### config.mk
export PLATFORM = asap7
export DESIGN_NAME = pic_host_ctrl
export DESIGN_NICKNAME = d
export VERILOG_FILES = /design/src/rtl/pic_host_ctrl.sv
export SDC_FILE = /design/constraint.sdc
export NUM_CORES = 1
export LEC_CHECK = 0
export BUFFER_PORTS_ARGS = -buffer_cell BUFx3_ASAP7_75t_R
export CAP_MARGIN = 20
export CORE_AREA = 0.8 0.8 9 9.2
export CORNER = TC
export CTS_CLUSTER_SIZE = 20
export DETAILED_ROUTE_END_ITERATION = 16
export DIE_AREA = 0 0 9.8 10
export PLACE_DENSITY_LB_ADDON = 0.15
export SLEW_MARGIN = 20
export SYNTH_ARGS = -nofsm -noshare
export SYNTH_HDL_FRONTEND = slang
export SYNTH_SLANG_ARGS = --single-unit
### constraint.sdc
# times in ps, capacitances in fF
create_clock -name clk -period 730 [get_ports clk]
set_input_delay 73 -clock clk [delete_from_list [all_inputs] [get_ports clk]]
set_output_delay 73 -clock clk [all_outputs]
set_load 0.5 [all_outputs]
### src/rtl/pic_host_ctrl.sv
// -----------------------------------------------------------------------------
// pic_host_ctrl
//
// CPU-side bus master for an 8259-style interrupt controller. Converts simple
// command requests into CS/A0/RD/WR bus cycles (ICW/OCW writes, IRR/ISR/IMR
// reads). When INT is raised it runs the two-pulse INTA acknowledge and
// captures the vector driven during the second pulse.
//
// Optional build macro:
//   PIC_HOST_INT_SYNC_EN - int_in passes through a 2-flop synchronizer before
//                          arbitration (adds 2 clocks of acknowledge latency).
//                          Undefined: int_in is sampled directly.
//
// Parameters:
//   STROBE_CYCLES - low time of rd_n/wr_n/inta_n in clocks (>= 1)
//   GAP_CYCLES    - inta_n high time between the two INTA pulses (>= 1)
//
// Ports:
//   clk, rst         clock, asynchronous active-high reset
//   cmd_valid/ready  command handshake (ready only in an arbitrating IDLE)
//   cmd_write        1 = bus write, 0 = bus read
//   cmd_a0, cmd_data address bit and write data of the command
//   rsp_valid/data   one-cycle read response
//   vector_valid/vector  one-cycle interrupt vector report
//   busy             FSM not in IDLE
//   int_in           INT from the controller
//   cs_n, rd_n, wr_n, inta_n, a0, dout   bus outputs (all registered)
//   din              read/vector data bus from the controller
// -----------------------------------------------------------------------------
module pic_host_ctrl #(
  parameter int STROBE_CYCLES = 2,
  parameter int GAP_CYCLES    = 2
) (
  input  logic       clk,
  input  logic       rst,
  input  logic       cmd_valid,
  output logic       cmd_ready,
  input  logic       cmd_write,
  input  logic       cmd_a0,
  input  logic [7:0] cmd_data,
  output logic       rsp_valid,
  output logic [7:0] rsp_data,
  output logic       vector_valid,
  output logic [7:0] vector,
  output logic       busy,
  input  logic       int_in,
  output logic       cs_n,
  output logic       rd_n,
  output logic       wr_n,
  output logic       inta_n,
  output logic       a0,
  output logic [7:0] dout,
  input  logic [7:0] din
);

  localparam logic [2:0] ST_IDLE   = 3'd0;
  localparam logic [2:0] ST_SETUP  = 3'd1;
  localparam logic [2:0] ST_STROBE = 3'd2;
  localparam logic [2:0] ST_HOLD   = 3'd3;
  localparam logic [2:0] ST_INTA1  = 3'd4;
  localparam logic [2:0] ST_GAP    = 3'd5;
  localparam logic [2:0] ST_INTA2  = 3'd6;
  localparam logic [2:0] ST_DONE   = 3'd7;

  // Terminal counts: counters run 0 .. N-1 inside a multi-cycle state.
  localparam logic [15:0] STROBE_LAST = 16'(STROBE_CYCLES - 1);
  localparam logic [15:0] GAP_LAST    = 16'(GAP_CYCLES - 1);

  logic [2:0]  state_r;
  logic [15:0] cnt_r;
  logic        arb_ok_r;  // IDLE has served its mandatory quiet cycle
  logic        write_r;   // latched direction of the command in flight
  logic        int_s;     // interrupt request as seen by the arbiter

`ifdef PIC_HOST_INT_SYNC_EN
  logic [1:0] int_sync_r;

  // Two-flop synchronizer for an INT driven from another clock domain.
  always_ff @(posedge clk or posedge rst) begin
    if (rst) begin
      int_sync_r <= 2'b00;
    end else begin
      int_sync_r <= {int_sync_r[0], int_in};
    end
  end

  assign int_s = int_sync_r[1];
`else
  assign int_s = int_in;
`endif

  // Bus sequencer: state, cycle counter and every registered output.
  always_ff @(posedge clk or posedge rst) begin
    if (rst) begin
      state_r      <= ST_IDLE;
      cnt_r        <= 16'd0;
      arb_ok_r     <= 1'b0;
      write_r      <= 1'b0;
      cmd_ready    <= 1'b0;
      rsp_valid    <= 1'b0;
      rsp_data     <= 8'h00;
      vector_valid <= 1'b0;
      vector       <= 8'h00;
      busy         <= 1'b0;
      cs_n         <= 1'b1;
      rd_n         <= 1'b1;
      wr_n         <= 1'b1;
      inta_n       <= 1'b1;
      a0           <= 1'b0;
      dout         <= 8'h00;
    end else begin
      // Report pulses last exactly one cycle.
      rsp_valid    <= 1'b0;
      vector_valid <= 1'b0;
      case (state_r)
        ST_IDLE: begin
          if (!arb_ok_r) begin
            // Quiet cycle after returning to IDLE (or leaving reset).
            arb_ok_r  <= 1'b1;
            cmd_ready <= !int_s;
          end else if (int_s) begin
            // Acknowledge wins over a simultaneous command.
            state_r   <= ST_INTA1;
            cnt_r     <= 16'd0;
            arb_ok_r  <= 1'b0;
            cmd_ready <= 1'b0;
            busy      <= 1'b1;
            cs_n      <= 1'b1;
            inta_n    <= 1'b0;
          end else if (cmd_valid && cmd_ready) begin
            state_r   <= ST_SETUP;
            arb_ok_r  <= 1'b0;
            cmd_ready <= 1'b0;
            busy      <= 1'b1;
            write_r   <= cmd_write;
            a0        <= cmd_a0;
            cs_n      <= 1'b0;
            // Reads leave the write bus at its previous value.
            if (cmd_write) begin
              dout <= cmd_data;
            end else begin
              dout <= dout;
            end
          end else begin
            cmd_ready <= !int_s;
          end
        end

        ST_SETUP: begin
          state_r <= ST_STROBE;
          cnt_r   <= 16'd0;
          if (write_r) begin
            wr_n <= 1'b0;
          end else begin
            rd_n <= 1'b0;
          end
        end

        ST_STROBE: begin
          if (cnt_r == STROBE_LAST) begin
            state_r <= ST_HOLD;
            wr_n    <= 1'b1;
            rd_n    <= 1'b1;
            // Read data is taken on the edge that ends the strobe.
            if (!write_r) begin
              rsp_data  <= din;
              rsp_valid <= 1'b1;
            end else begin
              rsp_data  <= rsp_data;
            end
          end else begin
            cnt_r <= cnt_r + 16'd1;
          end
        end

        ST_HOLD: begin
          state_r <= ST_IDLE;
          cs_n    <= 1'b1;
          busy    <= 1'b0;
        end

        ST_INTA1: begin
          if (cnt_r == STROBE_LAST) begin
            state_r <= ST_GAP;
            cnt_r   <= 16'd0;
            inta_n  <= 1'b1;
          end else begin
            cnt_r <= cnt_r + 16'd1;
          end
        end

        ST_GAP: begin
          if (cnt_r == GAP_LAST) begin
            state_r <= ST_INTA2;
            cnt_r   <= 16'd0;
            inta_n  <= 1'b0;
          end else begin
            cnt_r <= cnt_r + 16'd1;
          end
        end

        ST_INTA2: begin
          // A dropped INT does not abort; the vector is captured regardless.
          if (cnt_r == STROBE_LAST) begin
            state_r      <= ST_DONE;
            inta_n       <= 1'b1;
            vector       <= din;
            vector_valid <= 1'b1;
          end else begin
            cnt_r <= cnt_r + 16'd1;
          end
        end

        ST_DONE: begin
          state_r <= ST_IDLE;
          busy    <= 1'b0;
        end

        default: begin
          state_r   <= ST_IDLE;
          cnt_r     <= 16'd0;
          arb_ok_r  <= 1'b0;
          cmd_ready <= 1'b0;
          busy      <= 1'b0;
          cs_n      <= 1'b1;
          rd_n      <= 1'b1;
          wr_n      <= 1'b1;
          inta_n    <= 1'b1;
        end
      endcase
    end
  end

endmodule

==> metrics, run 1 <==
part of the total power dissipated in the clock network=12.8%; count of hold buffers inserted by post-cts repair=0; number of nets at the end of the flow=400; violation count after the first detailed-routing iteration=77; switch share=36.76%; slack of the worst reg-to-reg path=371 ps; worst path buffer plus inverter count=0; power density over the cells=5850 mW/mm^2; Static Leak=36.92 nW; worst skew pair latency=58 ps; final total power=0.0002828 W; global-route wire length before repair=1.150 mm; beginning of the critical path=cnt_r[3]; share of post-route cells with drive strength above 1=32.72%; top post-synthesis cells by area=DFFASRHQNx1_ASAP7_75t_R (52%), OA21x2_ASAP7_75t_R (9.4%), NAND2x1_ASAP7_75t_R (5.8%); aggregate routed wire length=670 um; part of the total power dissipated in combinational logic=43.0%; startpoint-to-endpoint class of the critical path=reg2reg; DRC violation count after routing=0; share of synthesized flip-flops with an asynchronous set or reset=100.0%; highest ir drop seen on vdd=1.756 mV; class of the tightest hold or removal check=in2async; switching power summed over all nets=0.0001040 W; critical-path maximum fanout=16; flip-flop and latch count after synthesis=54; Critical Path Most Common Cell=NAND2x1_ASAP7_75t_R; GR M3 Demand/Resource=17.59%; Via density=6.286; CP Launch Type=register; CTS clock-pin slew for the worst setup and hold paths=47 ps; Clk Tree Root Cell=BUFx2_ASAP7_75t_R; WP data arrival=400 ps; number of core rows=31; number of instances in the synthesized netlist=273; RSZ-0062 raised after global routing=no; final hold vios=0; part of the Yosys area used for sequential elements=52.27%; data required time at the worst endpoint=771 ps; max-slew headroom at the worst pin=57.32%; CP endpoint=rsp_data[4]; total global routing overflow=0; starting density of the core=57.38%; mean cell area of the mapped netlist=0.1435 sq um; achievable clock frequency=2787 MHz; cell type of the slowest stage on the worst timing path=OR4x1_ASAP7_75t_R; critical path's top delay family=simple AND/OR/NAND/NOR gates; final setup TNS=0 ps; number of buffers added by the clock tree synthesis step=5; level count of the clock H-tree=2; final worst path period need=358.9 ps; RR Startpoint=cnt_r[3]; number of global-route vias before repair=2677; Largest stage delay, worst path=90 ps; Internal=0.0001788 W; element type at the critical path end=register; Final Wtd Congestion=0.5376; final setup vio count=0; GR peak layer=M2; remaining antenna violation count after routing=0; number of diodes added for antenna fixing=0; Chip Width=9.800 um; WP depth=6; worst hold slack=14.73 ps; Worst Skew=7.183 ps; Ports=55; cells on worst reg2reg path=6; via total after detailed routing=2772; critical path cell sequence=AND4x1, AND5x1, NAND2x1, OR4x1, NAND2x1, OA21x2; Worst-Margin Slew=136.6 ps; CTS tree=built; synthesis warning total=1; count of clock tree sinks=54; predominant post-synthesis flop cell=DFFASRHQNx1_ASAP7_75t_R; run status=completed; area growth from synthesis to final layout=23.45%; top cell type's share of synthesized area=52.27%; area of the mapped netlist=39.16 sq um; height of the die=10 um; Wirelength per Cell=1.519 um; # resized after CTS=0; Clock Path Buffers=2; commonest non-fill, non-tap cells in the layout=DFFASRHQNx1_ASAP7_75t_R (54), TIEHIx1_ASAP7_75t_R (54), BUFx3_ASAP7_75t_R (54); Initial DRT Pass Iterations=4; maximum number of pins on one net before global-route repair=55; number of distinct library cell variants in the gate-level netlist after synthesis=25; count of final max-slew check failures=0; largest area contributor in the netlist=DFFASRHQNx1_ASAP7_75t_R; port buffer count=54; period utilisation layout=49.16%; total global-route track usage=8.775%; Die ar.=98.00 sq um; max cap viols=0; CORE AREA=68.25 sq um; routing usage on M2=20.17%; M4 global-route usage=2.797%; setup repair bufs after CTS=0; sequential group share of total power=44.2%; post-detailed-placement half-perimeter wirelength=492.6 um; r2r endpoint=rsp_data[4]
## worst reg2reg max path, stage by stage, from the launching register on
cell and delay, ps:
DFFASRHQNx1_ASAP7_75t_R 81, AND4x1_ASAP7_75t_R 37, AND5x1_ASAP7_75t_R 54, NAND2x1_ASAP7_75t_R 24, OR4x1_ASAP7_75t_R 90, NAND2x1_ASAP7_75t_R 32
OA21x2_ASAP7_75t_R 26
## Yosys cell counts (all sizes together) (2+ instances only)
library cell,number
AND2,8
AND3,12
AND4,3
AND5,2
AO21,21
AOI211,2
BUF,11
DFFASRHQN,54
INV,49
NAND2,26
NOR2,3
OA21,36
OA211,5
OAI21,10
OR2,6
OR3,9
OR4,5
OR5,3
XNOR2,2
XOR2,2
## cells by family after synthesis
| logic type | count (synthesis) | synth area share [%] |
|---|---|---|
| compound gates | 77 | 20.55 |
| xor+xnor | 4 | 1.638 |
| buf+inv | 60 | 7.558 |
| other cells | 1 | 0.1117 |
| flops | 54 | 52.27 |
| simple gates | 77 | 17.87 |
## registers in the layout (all words and copies together), names as in the netlist
name          flops
cnt_r            16
dout              8
rsp_data          8
vector            8
state_r           3
a0                1
arb_ok_r          1
busy              1
cmd_ready         1
cs_n              1
inta_n            1
rd_n              1
rsp_valid         1
vector_valid      1
wr_n              1
write_r           1
## per-layer routing
metal / wire (um) / up-vias
M7: 0 / -
M6: 0 / 0
M5: 21 / 0
M4: 65 / 25
M3: 331 / 188
M2: 252 / 1506
M1: - / 1053
## final cells by class
type	count	area (sq um)
clock buffers	7	0.5103
clock inverters	1	0.07290
fillers	392	19.90
inverters	49	2.158
multi-input cells	158	15.69
flip-flops and latches	54	20.47
well taps	62	1.808
tie cells	54	2.362
repair buffers	56	5.278
## worst min-delay path by stage
| stage | end | start | slack (ps) | depth (start not counted) |
|---|---|---|---|---|
| floorplan | busy | busy | 55 | 1 |
| global placement | busy | busy | 57 | 1 |
| detailed placement | busy | busy | 57 | 1 |
| CTS | a0 | cmd_a0 | 25 | 2 |
| global route | write_r | rst | 12 | 2 |
| finish | cmd_ready | rst | 15 | 2 |
## through the flow
stage	setup slack, ps	instance area [sq um]	cells	utilization, %
floorplan	394.6	41.48	326	-
global placement	387.6	47.21	431	69.17
detailed placement	383.6	47.21	431	69.17
CTS	374.9	47.79	439	70.03
global route	360.9	48.35	441	70.84
finish	371.1	48.35	441	70.84
## power groups by stage
stage,logic (W),registers [W],clock network [W]
floorplan,0.0000985,0.000121,0
global placement,0.000119,0.000127,0
detailed placement,0.000120,0.000128,0
CTS,0.000121,0.000125,0.0000368
global route,0.000128,0.000127,0.0000392
finish,0.000122,0.000125,0.0000362
No activity file was read; power rests on OpenSTA's default activity.
==> run 2: changes to the inputs <==
- CORE_AREA: 0.8 0.8 9 9.2 -> 0.8 0.8 9.7 9.9
- DIE_AREA: 0 0 9.8 10 -> 0 0 10.5 10.7
- clock period: 730 -> 320 ps (I/O delays scaled with it)
==> metrics, run 2 (same netlist as run 1, synthesis figures left out) <==
class of the tightest hold or removal check=in2reg; power density over the cells=13160 mW/mm^2; final hold vios=0; aggregate routed wire length=723 um; placed cell area=49.51 sq um; RSZ-0062 raised after global routing=no; violation count after the first detailed-routing iteration=54; via total after detailed routing=2917; share of post-route cells with drive strength above 1=41.47%; placement-stage worst setup slack=13.74 ps; global-route wire length before repair=1.197 mm; port buffer count=54; startpoint-to-endpoint class of the critical path=reg2reg; fin cells=500; final total power=0.0006961 W; DRC violation count after routing=0; data required time at the worst endpoint=378 ps; Worst Skew=7.396 ps; total global-route track usage=8.123%; height of the die=10.70 um; Design Area, Final=52.91 sq um; Wirelength per Cell=1.446 um; worst skew pair latency=59 ps; Initial DRT Pass Iterations=3; Reg with most FFs=cnt_r; critical path cell sequence=OR3x1, OR5x1, OR3x1, OR5x1, BUFx3, OA21x2, OA21x2; Via density=5.834; final worst path period need=311.2 ps; CORE AREA=78.91 sq um; Clk Tree Root Cell=BUFx2_ASAP7_75t_R; max cap viols=0; Clock Path Buffers=2; run status=completed; max-slew headroom at the worst pin=51.50%; count of final max-slew check failures=0; Static Leak=43.10 nW; Worst-Margin Slew=155.2 ps; maximum number of pins on one net before global-route repair=34; count of clock tree sinks=54; highest ir drop seen on vdd=3.959 mV; area growth from synthesis to final layout=35.11%; Largest stage delay, worst path=78 ps; Final Wtd Congestion=0.5324; remaining antenna violation count after routing=0; cell type of the slowest stage on the worst timing path=DFFASRHQNx1_ASAP7_75t_R; worst hold slack=3.090 ps; Chip Width=10.50 um; Ports=55; CTS clock-pin slew for the worst setup and hold paths=47 ps; number of diodes added for antenna fixing=0; CP Launch Type=register; critical-path maximum fanout=3; number of buffers added by the clock tree synthesis step=5; worst path buffer plus inverter count=1; RR Startpoint=cnt_r[2]; Hold Crit Start=cmd_a0; commonest non-fill, non-tap cells in the layout=BUFx3_ASAP7_75t_R (74), DFFASRHQNx1_ASAP7_75t_R (54), TIEHIx1_ASAP7_75t_R (54); most common cell after layout, fill and taps aside=BUFx3_ASAP7_75t_R; crit path setup slack, layout=8.826 ps; beginning of the critical path=cnt_r[2]; number of global-route vias before repair=2723; post-detailed-placement half-perimeter wirelength=529.4 um; cell total after placement=458; CTS tree=built; final setup vio count=0; number of core rows=33; level count of the clock H-tree=2; period utilisation layout=97.24%; M3 Wirelength=362 um; starting density of the core=49.63%; total global routing overflow=0; WP data arrival=369 ps; element type at the critical path end=register; achievable clock frequency=3214 MHz; routed wl M4=58 um; number of nets at the end of the flow=455; routed length on M2=278 um; flip-flop count of the largest register, all copies and words added=16; critical path's top delay family=simple AND/OR/NAND/NOR gates; Die ar.=112.4 sq um
-- run 2: repair_timing --
| item | in CTS | in global routing |
|---|---|---|
| setup buffers | 0 | 0 |
| setup endpoints to repair | 0 | 7 |
| endpoints found under the hold margin | 29 | 21 |
| hold buffers | 19 | 15 |
| gates resized for setup | 0 | 1 |
-- run 2: through the flow --
stage | util, % | setup TNS, ps
after floorplan | - | -2.820
after global placement | 62.75 | 0
after detailed placement | 62.75 | 0
after CTS | 65.45 | 0
after global routing | 67.05 | 0
final | 67.05 | 0
-- run 2: layout make-up --
type	instances	area, sq um
Clock buffer	7	0.6415
Clock inverter	1	0.1021
Fill cell	433	26.00
Inverter	49	2.158
Multi-Input combinational cell	158	15.86
Sequential cell	54	20.47
Tap cell	66	1.925
Tie cell	54	2.362
Timing Repair Buffer	111	9.390
-- run 2: power breakdown --
group          switching (W)  leakage, nW  internal [W]
Clock              0.0000628        0.844     0.0000343
Sequential         0.0000369         8.85      0.000232
Combinational       0.000149         33.4      0.000181
-- run 2: layer usage --
metal  vias up  GRT usage [%]  part of all wire (%)
M7           -              0                     0
M6           0              0                     0
M5           0          2.436                   3.3
M4          31          2.525                   8.0
M3         146          16.69                    50
M2        1577          18.08                    38
M1        1163              -                     -
-- run 2: path summary, 6_finish.rpt --
kind                       slack, ps         to  cells past startpoint
hold / removal                     3         a0                      3
setup / recovery                   9  cnt_r[14]                      7
min in group asynchronous         13       busy                      3
setup reg to reg                   9  cnt_r[14]                      7
max in group asynchronous        216   cnt_r[2]                      4
hold reg to reg                   56       busy                      1
-- run 2: worst reg2reg max path, stage delays in order (launching register included) --
cell and delay, ps:
DFFASRHQNx1_ASAP7_75t_R 78, OR3x1_ASAP7_75t_R 38, OR5x1_ASAP7_75t_R 44, OR3x1_ASAP7_75t_R 37, OR5x1_ASAP7_75t_R 52, BUFx3_ASAP7_75t_R 23
OA21x2_ASAP7_75t_R 23, OA21x2_ASAP7_75t_R 17
==> run 3: changes to the inputs <==
- REMOVE_ABC_BUFFERS: not set -> 1
==> metrics, run 3 (same netlist as run 1, synthesis figures left out) <==
commonest non-fill, non-tap cells in the layout=BUFx3_ASAP7_75t_R (79), DFFASRHQNx1_ASAP7_75t_R (54), TIEHIx1_ASAP7_75t_R (54); number of global-route vias before repair=2768; Clk Tree Root Cell=BUFx2_ASAP7_75t_R; run status=completed; cells on worst reg2reg path=7; startpoint-to-endpoint class of the critical path=reg2reg; final worst path period need=313.4 ps; worst path buffer plus inverter count=1; Initial DRT Pass Iterations=4; Wirelength per Cell=1.508 um; Reg with most FFs=cnt_r; highest ir drop seen on vdd=3.630 mV; achievable clock frequency=3191 MHz; class of the tightest hold or removal check=in2reg; number of buffers added by the clock tree synthesis step=5; Via density=6.008; count of clock tree sinks=54; share of post-route cells with drive strength above 1=41.51%; level count of the clock H-tree=2; aggregate routed wire length=757 um; final total power=0.0007065 W; CTS tree=built; Largest stage delay, worst path=75 ps; maximum number of pins on one net before global-route repair=29; violation count after the first detailed-routing iteration=53; flip-flop count of the largest register, all copies and words added=16; remaining antenna violation count after routing=0; number of nets at the end of the flow=457; final setup vio count=0; port buffer count=54; CP Launch Type=register; period utilisation layout=97.93%; Min-Delay Path Depth=3; cell type of the slowest stage on the worst timing path=DFFASRHQNx1_ASAP7_75t_R; Chip Width=10.50 um; starting density of the core=49.63%; # resized after CTS=0; fin cells=502; worst skew pair latency=59 ps; Worst Skew=6.661 ps; number of core rows=33; placement-stage worst setup slack=3.611 ps; critical path cell sequence=AND4x1, AND5x1, NAND2x1, OR4x1, BUFx6f, NAND2x1, OA21x2; total global routing overflow=0; CORE AREA=78.91 sq um; WP data arrival=357 ps; via total after detailed routing=3016; number of diodes added for antenna fixing=0; global-route wire length before repair=1.239 mm; Critical Path Most Common Cell=NAND2x1_ASAP7_75t_R; height of the die=10.70 um; critical path's top delay family=simple AND/OR/NAND/NOR gates; max-slew headroom at the worst pin=56.59%; max cap viols=0; Clock Path Buffers=2; share of the core filled with cells in the final layout=67.04%; element type at the critical path end=register; power density over the cells=13360 mW/mm^2; Final Wtd Congestion=0.5071; critical-path maximum fanout=16; area growth from synthesis to final layout=35.07%; WP depth=7; Static Leak=43.26 nW; CTS clock-pin slew for the worst setup and hold paths=47 ps; count of final max-slew check failures=0; crit path setup slack, layout=6.616 ps; Worst-Margin Slew=138.9 ps; Die ar.=112.4 sq um; post-detailed-placement half-perimeter wirelength=548.5 um; DRC violation count after routing=0; most common cell after layout, fill and taps aside=BUFx3_ASAP7_75t_R; placed cell area=49.57 sq um; Design Area, Final=52.90 sq um; data required time at the worst endpoint=364 ps; total global-route track usage=8.322%; Ports=55; cell total after placement=460; final hold vios=0
-- run 3: changes by cell type in the layout (fill, tap and decap cells not counted) --
cell,before,now
BUFx3_ASAP7_75t_R,74,79
INVx5_ASAP7_75t_R,1,0
BUFx8_ASAP7_75t_R,0,1
AND5x2_ASAP7_75t_R,1,0
BUFx2_ASAP7_75t_R,40,38
INVx4_ASAP7_75t_R,0,1
BUFx6f_ASAP7_75t_R,3,1
AND5x1_ASAP7_75t_R,1,2
-- run 3: per-layer routing --
layer	routed length [um]	GRT usage, %
M5	23	1.979
M4	63	2.309
M3	381	17.15
M6	0	0
M7	0	0
M2	290	19.19
-- run 3: final cells by class --
type	instances	area, sq um
flip-flops and latches	54	20.47
clock inverters	1	0.08748
multi-input cells	158	15.69
well taps	66	1.925
repair buffers	113	9.462
tie cells	54	2.362
clock buffers	7	0.7436
inverters	49	2.158
fillers	419	26.01
-- run 3: worst min-delay path: cells and delay by family --
family | cells | cell delay (ps)
buffers and inverters | 2 | 31
AO/OA/AOI/OAI | 1 | 22
-- run 3: final timing paths --
kind / start / to / slack [ps]
worst max-delay path: cnt_r[5] / rsp_data[1] / 7
worst min-delay path: cmd_data[3] / dout[3] / 3
worst max register to register: cnt_r[5] / rsp_data[1] / 7
worst min register to register: busy / busy / 57
max in group asynchronous: rst / cnt_r[3] / 214
min in group asynchronous: rst / rsp_data[0] / 7
-- run 3: repair_timing --
action,4_1_cts,5_1_grt
setup buffers,0,1
hold endpoints to repair,48,18
hold buffers,19,14
setup endpoints to repair,0,10
-- run 3: metrics by stage --
| stage | setup TNS (ps) | hold slack (ps) |
|---|---|---|
| 2_1_floorplan | -67.46 | 42.67 |
| 3_3_place_gp | 0 | 57.59 |
| 3_5_place_dp | 0 | 57.95 |
| 4_1_cts | 0 | 1.185 |
| 5_1_grt | -1.064 | 0.1089 |
| 6_report | 0 | 3.297 |
-- run 3: report_power, final --
part	leakage [nW]	internal (W)	switching [W]
clock	0.989	0.0000412	0.0000616
combinational	33.4	0.000183	0.000151
sequential	8.85	0.000232	0.0000380
total	43.3	0.000456	0.000250
